`config.mk`:
```
export PLATFORM = ihp-sg13g2
export DESIGN_NAME = stack_arbiter
export DESIGN_NICKNAME = d
export VERILOG_FILES = /design/src/rtl/stack_ctrl_pkg.sv /design/src/rtl/rr_arbiter_2.sv /design/src/rtl/stack_arbiter.sv
export SDC_FILE = /design/constraint.sdc
export NUM_CORES = 1
export LEC_CHECK = 0
export BUFFER_PORTS_ARGS = -buffer_cell sg13g2_buf_2
export CORE_AREA = 20 20 83 86
export DETAILED_ROUTE_END_ITERATION = 10
export DIE_AREA = 0 0 103 106
export GPL_ROUTABILITY_DRIVEN = 0
export GPL_TIMING_DRIVEN = 0
export PLACE_DENSITY = 0.59
export SYNTH_ARGS = -nofsm -noshare
export SYNTH_HDL_FRONTEND = slang
export SYNTH_HIERARCHICAL = 1
export SYNTH_SLANG_ARGS = --single-unit
```
`constraint.sdc`:
```
create_clock -name clk -period 2.9 [get_ports clk]
set_input_delay 0 -clock clk [delete_from_list [all_inputs] [get_ports clk]]
set_output_delay 0 -clock clk [all_outputs]
set_load 0.005 [all_outputs]
```
`src/rtl/stack_ctrl_pkg.sv`:
```
// Shared types and constants for the stack arbiter: FSM states, op codes
// and requester indices.
package stack_ctrl_pkg;

    typedef enum logic [1:0] {
        IDLE  = 2'd0,
        ISSUE = 2'd1,
        RESP  = 2'd2
    } state_t;

    localparam logic OP_PUSH = 1'b0;
    localparam logic OP_POP  = 1'b1;

    localparam logic REQ_A = 1'b0;
    localparam logic REQ_B = 1'b1;

endpackage

```
`src/rtl/rr_arbiter_2.sv`:
```
// Combinational two-way round-robin grant: on a tie the requester that was
// not served last wins; a lone requester always wins.
module rr_arbiter_2
    import stack_ctrl_pkg::*;
(
    input  logic req_a,
    input  logic req_b,
    input  logic last,
    output logic valid,
    output logic grant
);

    // NOTE: both outputs get a default before any branch so no latch is inferred.
    always_comb begin
        valid = req_a | req_b;
        grant = REQ_A;
        if (req_a && req_b) begin
            grant = (last == REQ_A) ? REQ_B : REQ_A;
        end else if (req_b) begin
            grant = REQ_B;
        end
    end

endmodule

```
`src/rtl/stack_arbiter.sv`:
```
// Round-robin push/pop arbiter for a shared LIFO stack (IDLE -> ISSUE -> RESP).
// Optional saturating error counter enabled by STACK_ARB_ERR_COUNT_EN.
module stack_arbiter
    import stack_ctrl_pkg::*;
#(
    parameter int DATA_WIDTH = 4
) (
    input  logic                  clk,
    input  logic                  reset_n,
    input  logic                  req_a,
    input  logic                  req_b,
    input  logic                  op_a,
    input  logic                  op_b,
    input  logic [DATA_WIDTH-1:0] wdata_a,
    input  logic [DATA_WIDTH-1:0] wdata_b,
    output logic                  ack_a,
    output logic                  ack_b,
    output logic [DATA_WIDTH-1:0] rdata,
    output logic                  err,
    output logic                  busy,
    output logic                  stk_push,
    output logic                  stk_pop,
    output logic [DATA_WIDTH-1:0] stk_wdata,
    input  logic                  stk_empty,
    input  logic                  stk_full,
    input  logic [DATA_WIDTH-1:0] stk_rdata
`ifdef STACK_ARB_ERR_COUNT_EN
    ,
    output logic [7:0]            err_count
`endif
);

    state_t state, state_next;
    logic   sel, sel_next;
    logic   last, last_next;
    logic   grant_valid, grant;
    logic   win_op;
    logic   push_next, pop_next, ack_a_next, ack_b_next, err_next;
    logic [DATA_WIDTH-1:0] rdata_next, wdata_next;

    rr_arbiter_2 u_rr (
        .req_a (req_a),
        .req_b (req_b),
        .last  (last),
        .valid (grant_valid),
        .grant (grant)
    );

    // Status is sampled on the edge that enters ISSUE, so strobes, err and
    // rdata are decided in IDLE and registered for the ISSUE cycle.
    always_comb begin
        state_next = state;
        sel_next   = sel;
        last_next  = last;
        wdata_next = stk_wdata;
        rdata_next = rdata;
        err_next   = err;
        push_next  = 1'b0;
        pop_next   = 1'b0;
        ack_a_next = 1'b0;
        ack_b_next = 1'b0;
        win_op     = (grant == REQ_B) ? op_b : op_a;

        case (state)
            IDLE: begin
                if (grant_valid) begin
                    state_next = ISSUE;
                    sel_next   = grant;
                    wdata_next = (grant == REQ_B) ? wdata_b : wdata_a;
                    if (win_op == OP_PUSH) begin
                        err_next   = stk_full;
                        push_next  = ~stk_full;
                        rdata_next = '0;
                    end else begin
                        err_next   = stk_empty;
                        pop_next   = ~stk_empty;
                        rdata_next = stk_empty ? '0 : stk_rdata;
                    end
                end
            end
            ISSUE: begin
                state_next = RESP;
                ack_a_next = (sel == REQ_A);
                ack_b_next = (sel == REQ_B);
            end
            RESP: begin
                state_next = IDLE;
                last_next  = sel;
            end
            default: state_next = IDLE;
        endcase
    end

    // NOTE: non-blocking assignments so every register updates from pre-edge values.
    always_ff @(posedge clk or negedge reset_n) begin
        if (!reset_n) begin
            state     <= IDLE;
            sel       <= REQ_A;
            last      <= REQ_B;
            stk_wdata <= '0;
            stk_push  <= 1'b0;
            stk_pop   <= 1'b0;
            ack_a     <= 1'b0;
            ack_b     <= 1'b0;
            rdata     <= '0;
            err       <= 1'b0;
        end else begin
            state     <= state_next;
            sel       <= sel_next;
            last      <= last_next;
            stk_wdata <= wdata_next;
            stk_push  <= push_next;
            stk_pop   <= pop_next;
            ack_a     <= ack_a_next;
            ack_b     <= ack_b_next;
            rdata     <= rdata_next;
            err       <= err_next;
        end
    end

    assign busy = (state != IDLE);

`ifdef STACK_ARB_ERR_COUNT_EN
    always_ff @(posedge clk or negedge reset_n) begin
        if (!reset_n) begin
            err_count <= 8'd0;
        end else if (state == RESP && err && err_count != 8'hFF) begin
            err_count <= err_count + 8'd1;
        end
    end
`endif

endmodule

```
After elaboration in Yosys (flattened, before gate mapping)
Index checks and enable logic that the tools add are counted.
Operators by class
  bitwise operators: 4
  reduce and logical (&&, ||, !) cells: 4
  muxes and demuxes: 18
  equality and inequality tests: 3
Operator list (count)
  $mux 1: 13
  $mux 4: 3
  $pmux 2 s2: 1
  $not 1->1: 3
  $eq 2x1->1 const B: 1
  $eq 2x2->1 const B: 1
  $logic_not 2->1: 1
  $mux 2: 1
  $ne 2x2->1 const B: 1
  $reduce_and 2->1: 1
  $reduce_bool 2->1: 1
  $logic_and 1x1->1: 1
  $or 1x1->1: 1
Storage, ports and cells
  input port bits: 20
  bits in registers: 17

Logic depth before layout (Yosys ltp)
Gate-level depths: netlist (run 1).
  depth in word-level cells: 6
  depth in mapped cells: 6

Cells and area by module
Netlist (run 1), hierarchy kept.
Modules (own cells, without submodules)
  stack_arbiter: cells an instance 54, sequential area each 832.8 µm², area an instance 1349.9 µm², instances 1
  rr_arbiter_2: cells an instance 3, sequential area each 0.0 µm², area an instance 23.6 µm², instances 1

Least setup slack after synthesis (run 1)
Ideal clock, no wire load.
  path kind: register to register
  start: register last
  end: register err
  slack: 1.861 ns
  arrival: 0.917 ns
  cell stages (with the launch flop): 6
  data required time: 2.778 ns
  setup time: 0.122 ns
  period minus slack after synthesis: 1.039 ns
  cells stage by stage: dfrbpq_1 -> inv_1 -> a21oi_1 -> mux2_1 -> mux2_1 -> mux2_1
On the way
  cells in the longest elaborated chain, start to end: 4
Ends and longest elaborated chain
  start: declaration: line stack_arbiter.sv:35  | logic last, last_next;
  start signal: assignment: line stack_arbiter.sv:110  | last <= last_next;
  $mux 1: line rr_arbiter_2.sv:18  | grant = (last == REQ_A) ? REQ_B : REQ_A;
  $mux 1: line rr_arbiter_2.sv:17  | if (req_a && req_b) begin
  net grant: line stack_arbiter.sv:36  | logic grant_valid, grant;
  $mux 1: line stack_arbiter.sv:62  | win_op = (grant == REQ_B) ? op_b : op_a;
  $mux 1: line stack_arbiter.sv:70  | if (win_op == OP_PUSH) begin
  end signal: assignment: line stack_arbiter.sv:117  | err <= err_next;
  end: declaration: line stack_arbiter.sv:19  | output logic err,
The timed path passes the listed nets, and every way through them passes these cells.
A chain may end at the register's enable or synchronous reset.

Final worst setup path (run 1)
Ends and elaborated chain as after synthesis.

==> impl_metrics.json, run 1 <==
{
  "dpl.cell_count": 93,
  "slew_violations": 0,
  "fillers": 239,
  "synthTopCellsByArea": "dfrbpq_1 61%, mux2_1 21%, and3_1 3.7%",
  "cp_max_fo": 7,
  "cpPeakStageDelay_ps": 280,
  "syn_nets": 77,
  "clk_latency_ps": 190,
  "path_cells": "inv_1 > a21oi_1 > mux2_1 > mux2_1 > mux2_1",
  "fin_area_mm2": 0.001805,
  "outcome": "finished, final reports clean",
  "cts.clk_slew.worst_paths_ps": 60,
  "remaining_drc_errors": 0,
  "num_rows": 16,
  "synth_seq_cells": 17,
  "io_pins": 34,
  "p_leak_nw": 131.1,
  "cp.required_ps": 2980,
  "synth_cell_types": 14,
  "top_usage_layer": "Metal2",
  "first_pass_iters": 4,
  "wl_per_cell_um": 25.62,
  "skew_ps": 7.523,
  "cts-resized-gates": 0,
  "track_usage_pct": 3.699,
  "finalHoldViolCount": 0,
  "drive_above_1_share_pct": 38.46,
  "fp.dieH_um": 106,
  "tapCellCount": 0,
  "via_per_inst": 5.010,
  "grt_max_degree": 9,
  "gr-usage-metal3_pct": 5.497,
  "fin_nets": 123,
  "grt_pass1_wl_um": 4032,
  "peakVddDrop_mv": 2.893,
  "grt_pass1_vias": 597,
  "cts_buffers": 5,
  "rsz0062_at_grt": "false",
  "syn_avg_cell_area_um2": 24.10,
  "fin_cells": 104,
  "tns_ps": 0,
  "syn_to_final_growth_pct": 31.44,
  "power.total_uw": 799.2,
  "worstPathArrival_ps": 1280,
  "cts_tree": "built",
  "drv_cap": 0,
  "seq_area_frac_synth_pct": 60.63,
  "drv_fanout": 0,
  "num_vias": 521,
  "yosysTopAreaCell": "dfrbpq_1",
  "max-slew-margin-rel_pct": 86.35,
  "start_kind": "flip-flop",
  "critPathKind": "flip-flop to flip-flop",
  "placed_cell_area_mm2": 0.001695,
  "power_density_mw_per_mm2": 442.7,
  "die_w_um": 103,
  "postCtsSetupRepairBufs": 0,
  "end_kind": "flip-flop",
  "max_freq_mhz": 828.6,
  "port_buffers": 33,
  "dpl.hpwl_um": 2159,
  "dieArea_mm2": 0.01092,
  "metal4_usage_pct": 0,
  "initial_utilization_pct": 36.39,
  "path_common_cell": "mux2_1",
  "syn-instance-count": 57,
  "wirelength_um": 2664,
  "clk_path_buf_depth": 2,
  "tightest_slew_ps": 342.2,
  "antenna_found_initial": 0,
  "metal2_usage_pct": 9.977,
  "grt-ovfl-total": 0,
  "drt_iter0_drc": 13,
  "finalCritPeriodShare_pct": 41.61,
  "netlist.area_leader.share_pct": 60.63,
  "setup_viol": 0,
  "ant_nets": 0,
  "hold_slack_ps": 69.99,
  "core_area_mm2": 0.003774,
  "cts_max_level": 2,
  "yosysWarnings": 4,
  "period_minus_slack_ps": 1207,
  "diodes": 0,
  "syn-cell-area_mm2": 0.001374,
  "cts-hold-fix-buffers": 3,
  "hold_class": "primary input to flip-flop",
  "cts_root_buffer": "buf_2",
  "crit_slowest_cell": "a21oi_1",
  "clkSinkCount": 17
}
critical path, delay by kind of cell (launching register included):
| family | cells | cell delay, ps |
|---|---|---|
| muxes | 3 | 600 |
| AOI/OAI and AO/OA | 1 | 280 |
| DFF | 1 | 190 |
| buffers and inverters | 1 | 30 |
cell type report:
| type | instances | area [um^2] | area share, % |
|---|---|---|---|
| repair buffers | 39 | 370.1 | 20.50 |
| flip-flops and latches | 17 | 832.8 | 46.13 |
| clock inverters | 3 | 16.33 | 0.9045 |
| inverters | 6 | 32.66 | 1.809 |
| multi-input cells | 32 | 448.2 | 24.82 |
| clock buffers | 5 | 45.36 | 2.513 |
| plain buffers | 2 | 59.88 | 3.317 |
flip-flops by register name (all words and copies together), names as in the netlist:
name	cells
rdata	4
ack_a	1
stk_wdata	4
err	1
sel	1
last	1
ack_b	1
state	2
stk_pop	1
stk_push	1
cells in the final DEF (no fill, tap or decap):
cell type	n
nand2_1	1
a21oi_1	1
dfrbpq_1	17
buf_2	38
or2_1	3
nor2b_1	2
inv_1	9
dlygate4sd3_1	3
buf_16	1
nand2b_1	1
and2_1	1
and3_1	4
mux2_1	16
o21ai_1	1
nor3_1	2
buf_4	1
buf_1	3
stage by stage:
stage | util (%) | setup slack [ps]
4_1_cts | 47.84 | 1655
3_3_place_gp | 44.33 | 1690
5_1_grt | 47.84 | 1589
3_5_place_dp | 44.90 | 1681
2_1_floorplan | - | 1861
6_report | 47.84 | 1693
final timing paths:
check | startpoint | endpoint | slack (ps) | depth (start not counted)
min in group asynchronous | reset_n | stk_wdata[2] | 350 | 2
worst min-delay path | stk_rdata[3] | rdata[3] | 70 | 3
worst max-delay path | last | err | 1690 | 5
worst max register to register | last | err | 1690 | 5
worst min register to register | last | last | 290 | 2
max in group asynchronous | reset_n | ack_a | 2000 | 4
synthesized netlist by cell type:
library cell and instances:
buf_16 1, mux2_1 16, and3_1 4, inv_1 6
buf_4 1, dfrbpq_1 17, nand2b_1 1, nor3_1 2
nor2b_1 2, o21ai_1 1, nand2_1 1, a21oi_1 1
or2_1 3, and2_1 1
routing by layer:
layer | up-vias | wire length, um
Metal5 | - | 0
Metal4 | 0 | 4
Metal3 | 2 | 1069
Metal2 | 221 | 1591
Metal1 | 298 | -
cells by family after synthesis:
| logic type | count (synthesis) | synth area share (%) |
|---|---|---|
| mux | 16 | 21.14 |
| compound gates | 2 | 1.321 |
| buf+inv | 8 | 6.737 |
| simple gates | 14 | 10.17 |
| flops | 17 | 60.63 |
power by group:
part / switching [mW] / internal (mW)
Sequential: 0.0272 / 0.448
Combinational: 0.0786 / 0.157
Clock: 0.0513 / 0.0373
Power figures use the tool's default switching activity.
==> run 2: changes to the inputs <==
==> constraint.sdc (replaced) <==
create_clock -name clk -period 1.2 [get_ports clk]
set_input_delay 0 -clock clk [delete_from_list [all_inputs] [get_ports clk]]
set_output_delay 0 -clock clk [all_outputs]
set_load 0.005 [all_outputs]
==> run 2 against run 1 <==
Clock-buffer cell count did not move. Critical endpoint unchanged. Largest power group unchanged. Sequential share of layout area fell by 0.14 points. Non-clock buffer count did not move.
==> impl_metrics.json, run 2 (synthesized netlist as in run 1, its figures left out) <==
{
  "cp.required_ps": 1280,
  "cp_max_fo": 7,
  "worstPathArrival_ps": 1160,
  "critPathKind": "flip-flop to flip-flop",
  "dp_slack_ps": -19.45,
  "grt_pass1_wl_um": 4082,
  "rrSetupSlack_ps": 120,
  "drive_above_1_share_pct": 39.42,
  "diodes": 0,
  "via_per_inst": 5.106,
  "die_w_um": 103,
  "path_delay_family": "multiplexers",
  "outcome": "finished, final reports clean",
  "grt_pass1_vias": 607,
  "grt_max_degree": 9,
  "dieArea_mm2": 0.01092,
  "p_leak_nw": 131.2,
  "path_common_cell": "mux2_1",
  "fin_area_mm2": 0.001811,
  "cts_max_level": 2,
  "ant_nets": 0,
  "min_from": "stk_rdata[3]",
  "power_density_mw_per_mm2": 1070,
  "drv_cap": 0,
  "first_pass_iters": 4,
  "path_cells": "inv_1 > a21oi_2 > mux2_1 > mux2_1 > mux2_1",
  "hold_depth": 3,
  "hold_end": "rdata[3]",
  "num_vias": 531,
  "cts_tree": "built",
  "io_pins": 34,
  "hold_slack_ps": 69.57,
  "tns_ps": 0,
  "fin_ws_ps": 118.5,
  "wl_per_cell_um": 25.88,
  "port_buffers": 33,
  "power.total_mw": 1.937,
  "fp.dieH_um": 106,
  "finalHoldViolCount": 0,
  "max_freq_mhz": 924.6,
  "slew_violations": 0,
  "max-slew-margin-rel_pct": 91.02,
  "grt-ovfl-total": 0,
  "core_area_mm2": 0.003774,
  "peakVddDrop_mv": 7.012,
  "clk_path_buf_depth": 2,
  "remaining_drc_errors": 0,
  "reg2regPathDepth": 5,
  "fillers": 238,
  "track_usage_pct": 3.738,
  "cpPeakStageDelay_ps": 290,
  "skew_ps": 7.180,
  "start_kind": "flip-flop",
  "final_cell_mix": "38 x buf_2, 17 x dfrbpq_1, 16 x mux2_1",
  "initial_utilization_pct": 36.39,
  "num_rows": 16,
  "r2r-end": "err",
  "cts_root_buffer": "buf_2",
  "hold_class": "primary input to flip-flop",
  "cp.depth": 5,
  "tightest_slew_ps": 225.1,
  "crit_buf_inv": 1,
  "period_minus_slack_ps": 1082,
  "drv_fanout": 0,
  "cts_buffers": 5,
  "crit_slowest_cell": "mux2_1",
  "dpl.hpwl_um": 2159,
  "clk_latency_ps": 190,
  "fin_nets": 123,
  "finalCritPeriodShare_pct": 90.13,
  "antenna_found_initial": 0,
  "r2r-start": "last",
  "cts.clk_slew.worst_paths_ps": 60,
  "tapCellCount": 0,
  "layout_commonest_cell": "buf_2",
  "wirelength_um": 2691,
  "largestRegisters": "rdata: 4 flops, stk_wdata: 4 flops, state: 2 flops",
  "setup_viol": 0,
  "end_kind": "flip-flop",
  "postCtsSetupRepairBufs": 0,
  "clkSinkCount": 17,
  "placed_cell_area_mm2": 0.001695,
  "rsz0062_at_grt": "false",
  "drt_iter0_drc": 11,
  "syn_to_final_growth_pct": 31.84
}
-- run 2: changes by cell type in the layout (fill, tap and decap cells not counted) --
cell,before,now
a21oi_1,1,0
a21oi_2,0,1
-- run 2: stage by stage --
step                cells  util (%)
floorplan              57         -
detailed placement     93     44.90
global route          104     47.98
global placement       90     44.33
finish                104     47.98
CTS                   104     47.98
-- run 2: worst max path at each step --
stage / slack [ps] / end / from
final: 120 / err / last
after global routing: 40 / err / last
after CTS: 100 / err / last
after detailed placement: -20 / err / last
after global placement: -10 / err / last
after floorplan: 160 / err / last
-- run 2: report_power, final --
| group | switching, mW | total, mW | internal [mW] |
|---|---|---|---|
| clock | 0.125 | 0.215 | 0.0901 |
| combinational | 0.193 | 0.572 | 0.379 |
| sequential | 0.0670 | 1.15 | 1.08 |
-- run 2: tightest hold or removal path, cell delays in order --
cell and delay (ps):
buf_2 60, and3_1 70, mux2_1 100
-- run 2: area by class of cell --
| cell class | count | area [um^2] | share of cell area [%] |
|---|---|---|---|
| sequential | 17 | 832.8 | 45.99 |
| multi-input combinational | 32 | 453.6 | 25.05 |
| timing repair buffer | 39 | 370.1 | 20.44 |
| buffer | 2 | 59.88 | 3.307 |
| clock buffer | 5 | 45.36 | 2.505 |
| inverter | 6 | 32.66 | 1.804 |
| clock inverter | 3 | 16.33 | 0.9018 |
-- run 2: per-layer routing --
metal	up-vias	wire, um	part of all wire, %	track usage (%)
Metal4	0	27	1.0	0
Metal2	228	1569	58	10.02
Metal3	6	1094	41	5.596
Metal5	-	0	0	0
Metal1	297	-	-	-
-- run 2: what timing repair did --
action,in CTS,in global routing
setup endpoints to repair,1,0
hold buffers,3,0
endpoints found under the hold margin,4,0
gates resized for setup,1,0
==> run 3: changes to the inputs <==
==> constraint.sdc (replaced) <==
create_clock -name clk -period 1.2 [get_ports clk]
set_input_delay 0.24 -clock clk [delete_from_list [all_inputs] [get_ports clk]]
set_output_delay 0.24 -clock clk [all_outputs]
set_load 0.005 [all_outputs]
==> run 3 against run 2 <==
Critical path type unchanged. First-iteration DRC count stayed put. Critical endpoint unchanged. Sequential power hardly changed. Setup slack improved by 5.0 ps.
==> impl_metrics.json, run 3 (synthesized netlist as in run 1, its figures left out) <==
{
  "outcome": "finished, final reports clean",
  "wl_per_cell_um": 26.43,
  "clkSinkCount": 17,
  "slew_violations": 0,
  "cts_tree": "built",
  "period_minus_slack_ps": 1077,
  "fin_ws_ps": 123.5,
  "antenna_found_initial": 0,
  "cts_max_level": 2,
  "dpl.hpwl_um": 2159,
  "fillers": 244,
  "end_kind": "flip-flop",
  "rrSetupSlack_ps": 120,
  "cp_max_fo": 7,
  "grt_pass1_vias": 592,
  "fin_cells": 101,
  "setup_viol": 0,
  "p_leak_nw": 132.7,
  "power_density_mw_per_mm2": 1096,
  "ant_nets": 0,
  "dpl.cell_count": 93,
  "max-slew-margin-rel_pct": 91.24,
  "cts.clk_slew.worst_paths_ps": 60,
  "finalCritPeriodShare_pct": 89.71,
  "final_util_pct": 46.68,
  "diodes": 0,
  "core_area_mm2": 0.003774,
  "io_pins": 34,
  "grt-ovfl-total": 0,
  "worstPathArrival_ps": 1150,
  "initial_utilization_pct": 36.39,
  "clk_latency_ps": 180,
  "cts_buffers": 5,
  "fin_nets": 120,
  "finalHoldViolCount": 0,
  "hold_class": "primary input to flip-flop",
  "final_cell_mix": "38 x buf_2, 17 x dfrbpq_1, 16 x mux2_1",
  "skew_ps": 8.402,
  "largestRegisters": "rdata: 4 flops, stk_wdata: 4 flops, state: 2 flops",
  "peakVddDrop_mv": 7.238,
  "critPathKind": "flip-flop to flip-flop",
  "grt_max_degree": 9,
  "port_buffers": 33,
  "dp_slack_ps": -127.4,
  "hold_slack_ps": 178.3,
  "postCtsSetupRepairBufs": 0,
  "clk_path_buf_depth": 2,
  "cp.required_ps": 1270,
  "cts_root_buffer": "buf_2",
  "die_w_um": 103,
  "drv_fanout": 0,
  "rsz0062_at_grt": "false",
  "syn_to_final_growth_pct": 28.27,
  "track_usage_pct": 3.728,
  "wirelength_um": 2669,
  "max_freq_mhz": 928.9,
  "num_vias": 522,
  "remaining_drc_errors": 0,
  "layout_commonest_cell": "buf_2",
  "fp.dieH_um": 106,
  "start_kind": "flip-flop",
  "grt_pass1_wl_um": 4039,
  "via_per_inst": 5.168,
  "dieArea_mm2": 0.01092,
  "tns_ps": 0,
  "drive_above_1_share_pct": 40.59,
  "first_pass_iters": 4,
  "num_rows": 16,
  "drt_iter0_drc": 11,
  "drv_cap": 0,
  "tapCellCount": 0,
  "tightest_slew_ps": 219.7
}
run 3: changes by cell type in the layout (fill, tap and decap cells not counted), sizes merged:
| cell | change |
|---|---|
| dlygate4sd3 | -3 |
run 3: power by group:
group	switching (mW)	internal, mW
combinational	0.193	0.374
sequential	0.0658	1.08
clock	0.125	0.0901
total	0.384	1.55
run 3: routing by layer:
metal	vias up	track usage, %	routed length [um]
Metal5	-	0	0
Metal4	0	0	36
Metal3	9	5.563	1088
Metal2	221	10.02	1544
Metal1	292	-	-
run 3: cell type report:
class	count	area, um^2	area share [%]
clock buffers	5	45.36	2.575
plain buffers	2	59.88	3.399
inverters	6	32.66	1.854
flip-flops and latches	17	832.8	47.27
repair buffers	36	321.1	18.23
clock inverters	3	16.33	0.9269
multi-input cells	32	453.6	25.75
run 3: path summary, 6_finish.rpt:
check	startpoint	to	cells after the start
setup / recovery	last	err	5
hold / removal	stk_full	stk_push	2
setup reg to reg	last	err	5
hold reg to reg	last	last	2
max in group asynchronous	reset_n	ack_a	3
min in group asynchronous	reset_n	stk_wdata[2]	1
run 3: repair_timing:
item / in CTS / in global routing
setup endpoints to repair: 1 / 0
hold buffers: 0 / 0
gates resized for setup: 1 / 0
run 3: worst max-delay path, cell delays in order, from the launching register on:
cell,delay [ps]
dfrbpq_1,190
inv_1,40
a21oi_2,170
mux2_1,280
mux2_1,160
mux2_1,120
run 3: through the flow:
step | power (mW) | area [um^2]
2_1_floorplan | 1.508 | 1374
6_report | 1.931 | 1762
4_1_cts | 1.961 | 1762
5_1_grt | 2.037 | 1762
3_3_place_gp | 1.726 | 1673
3_5_place_dp | 1.742 | 1695
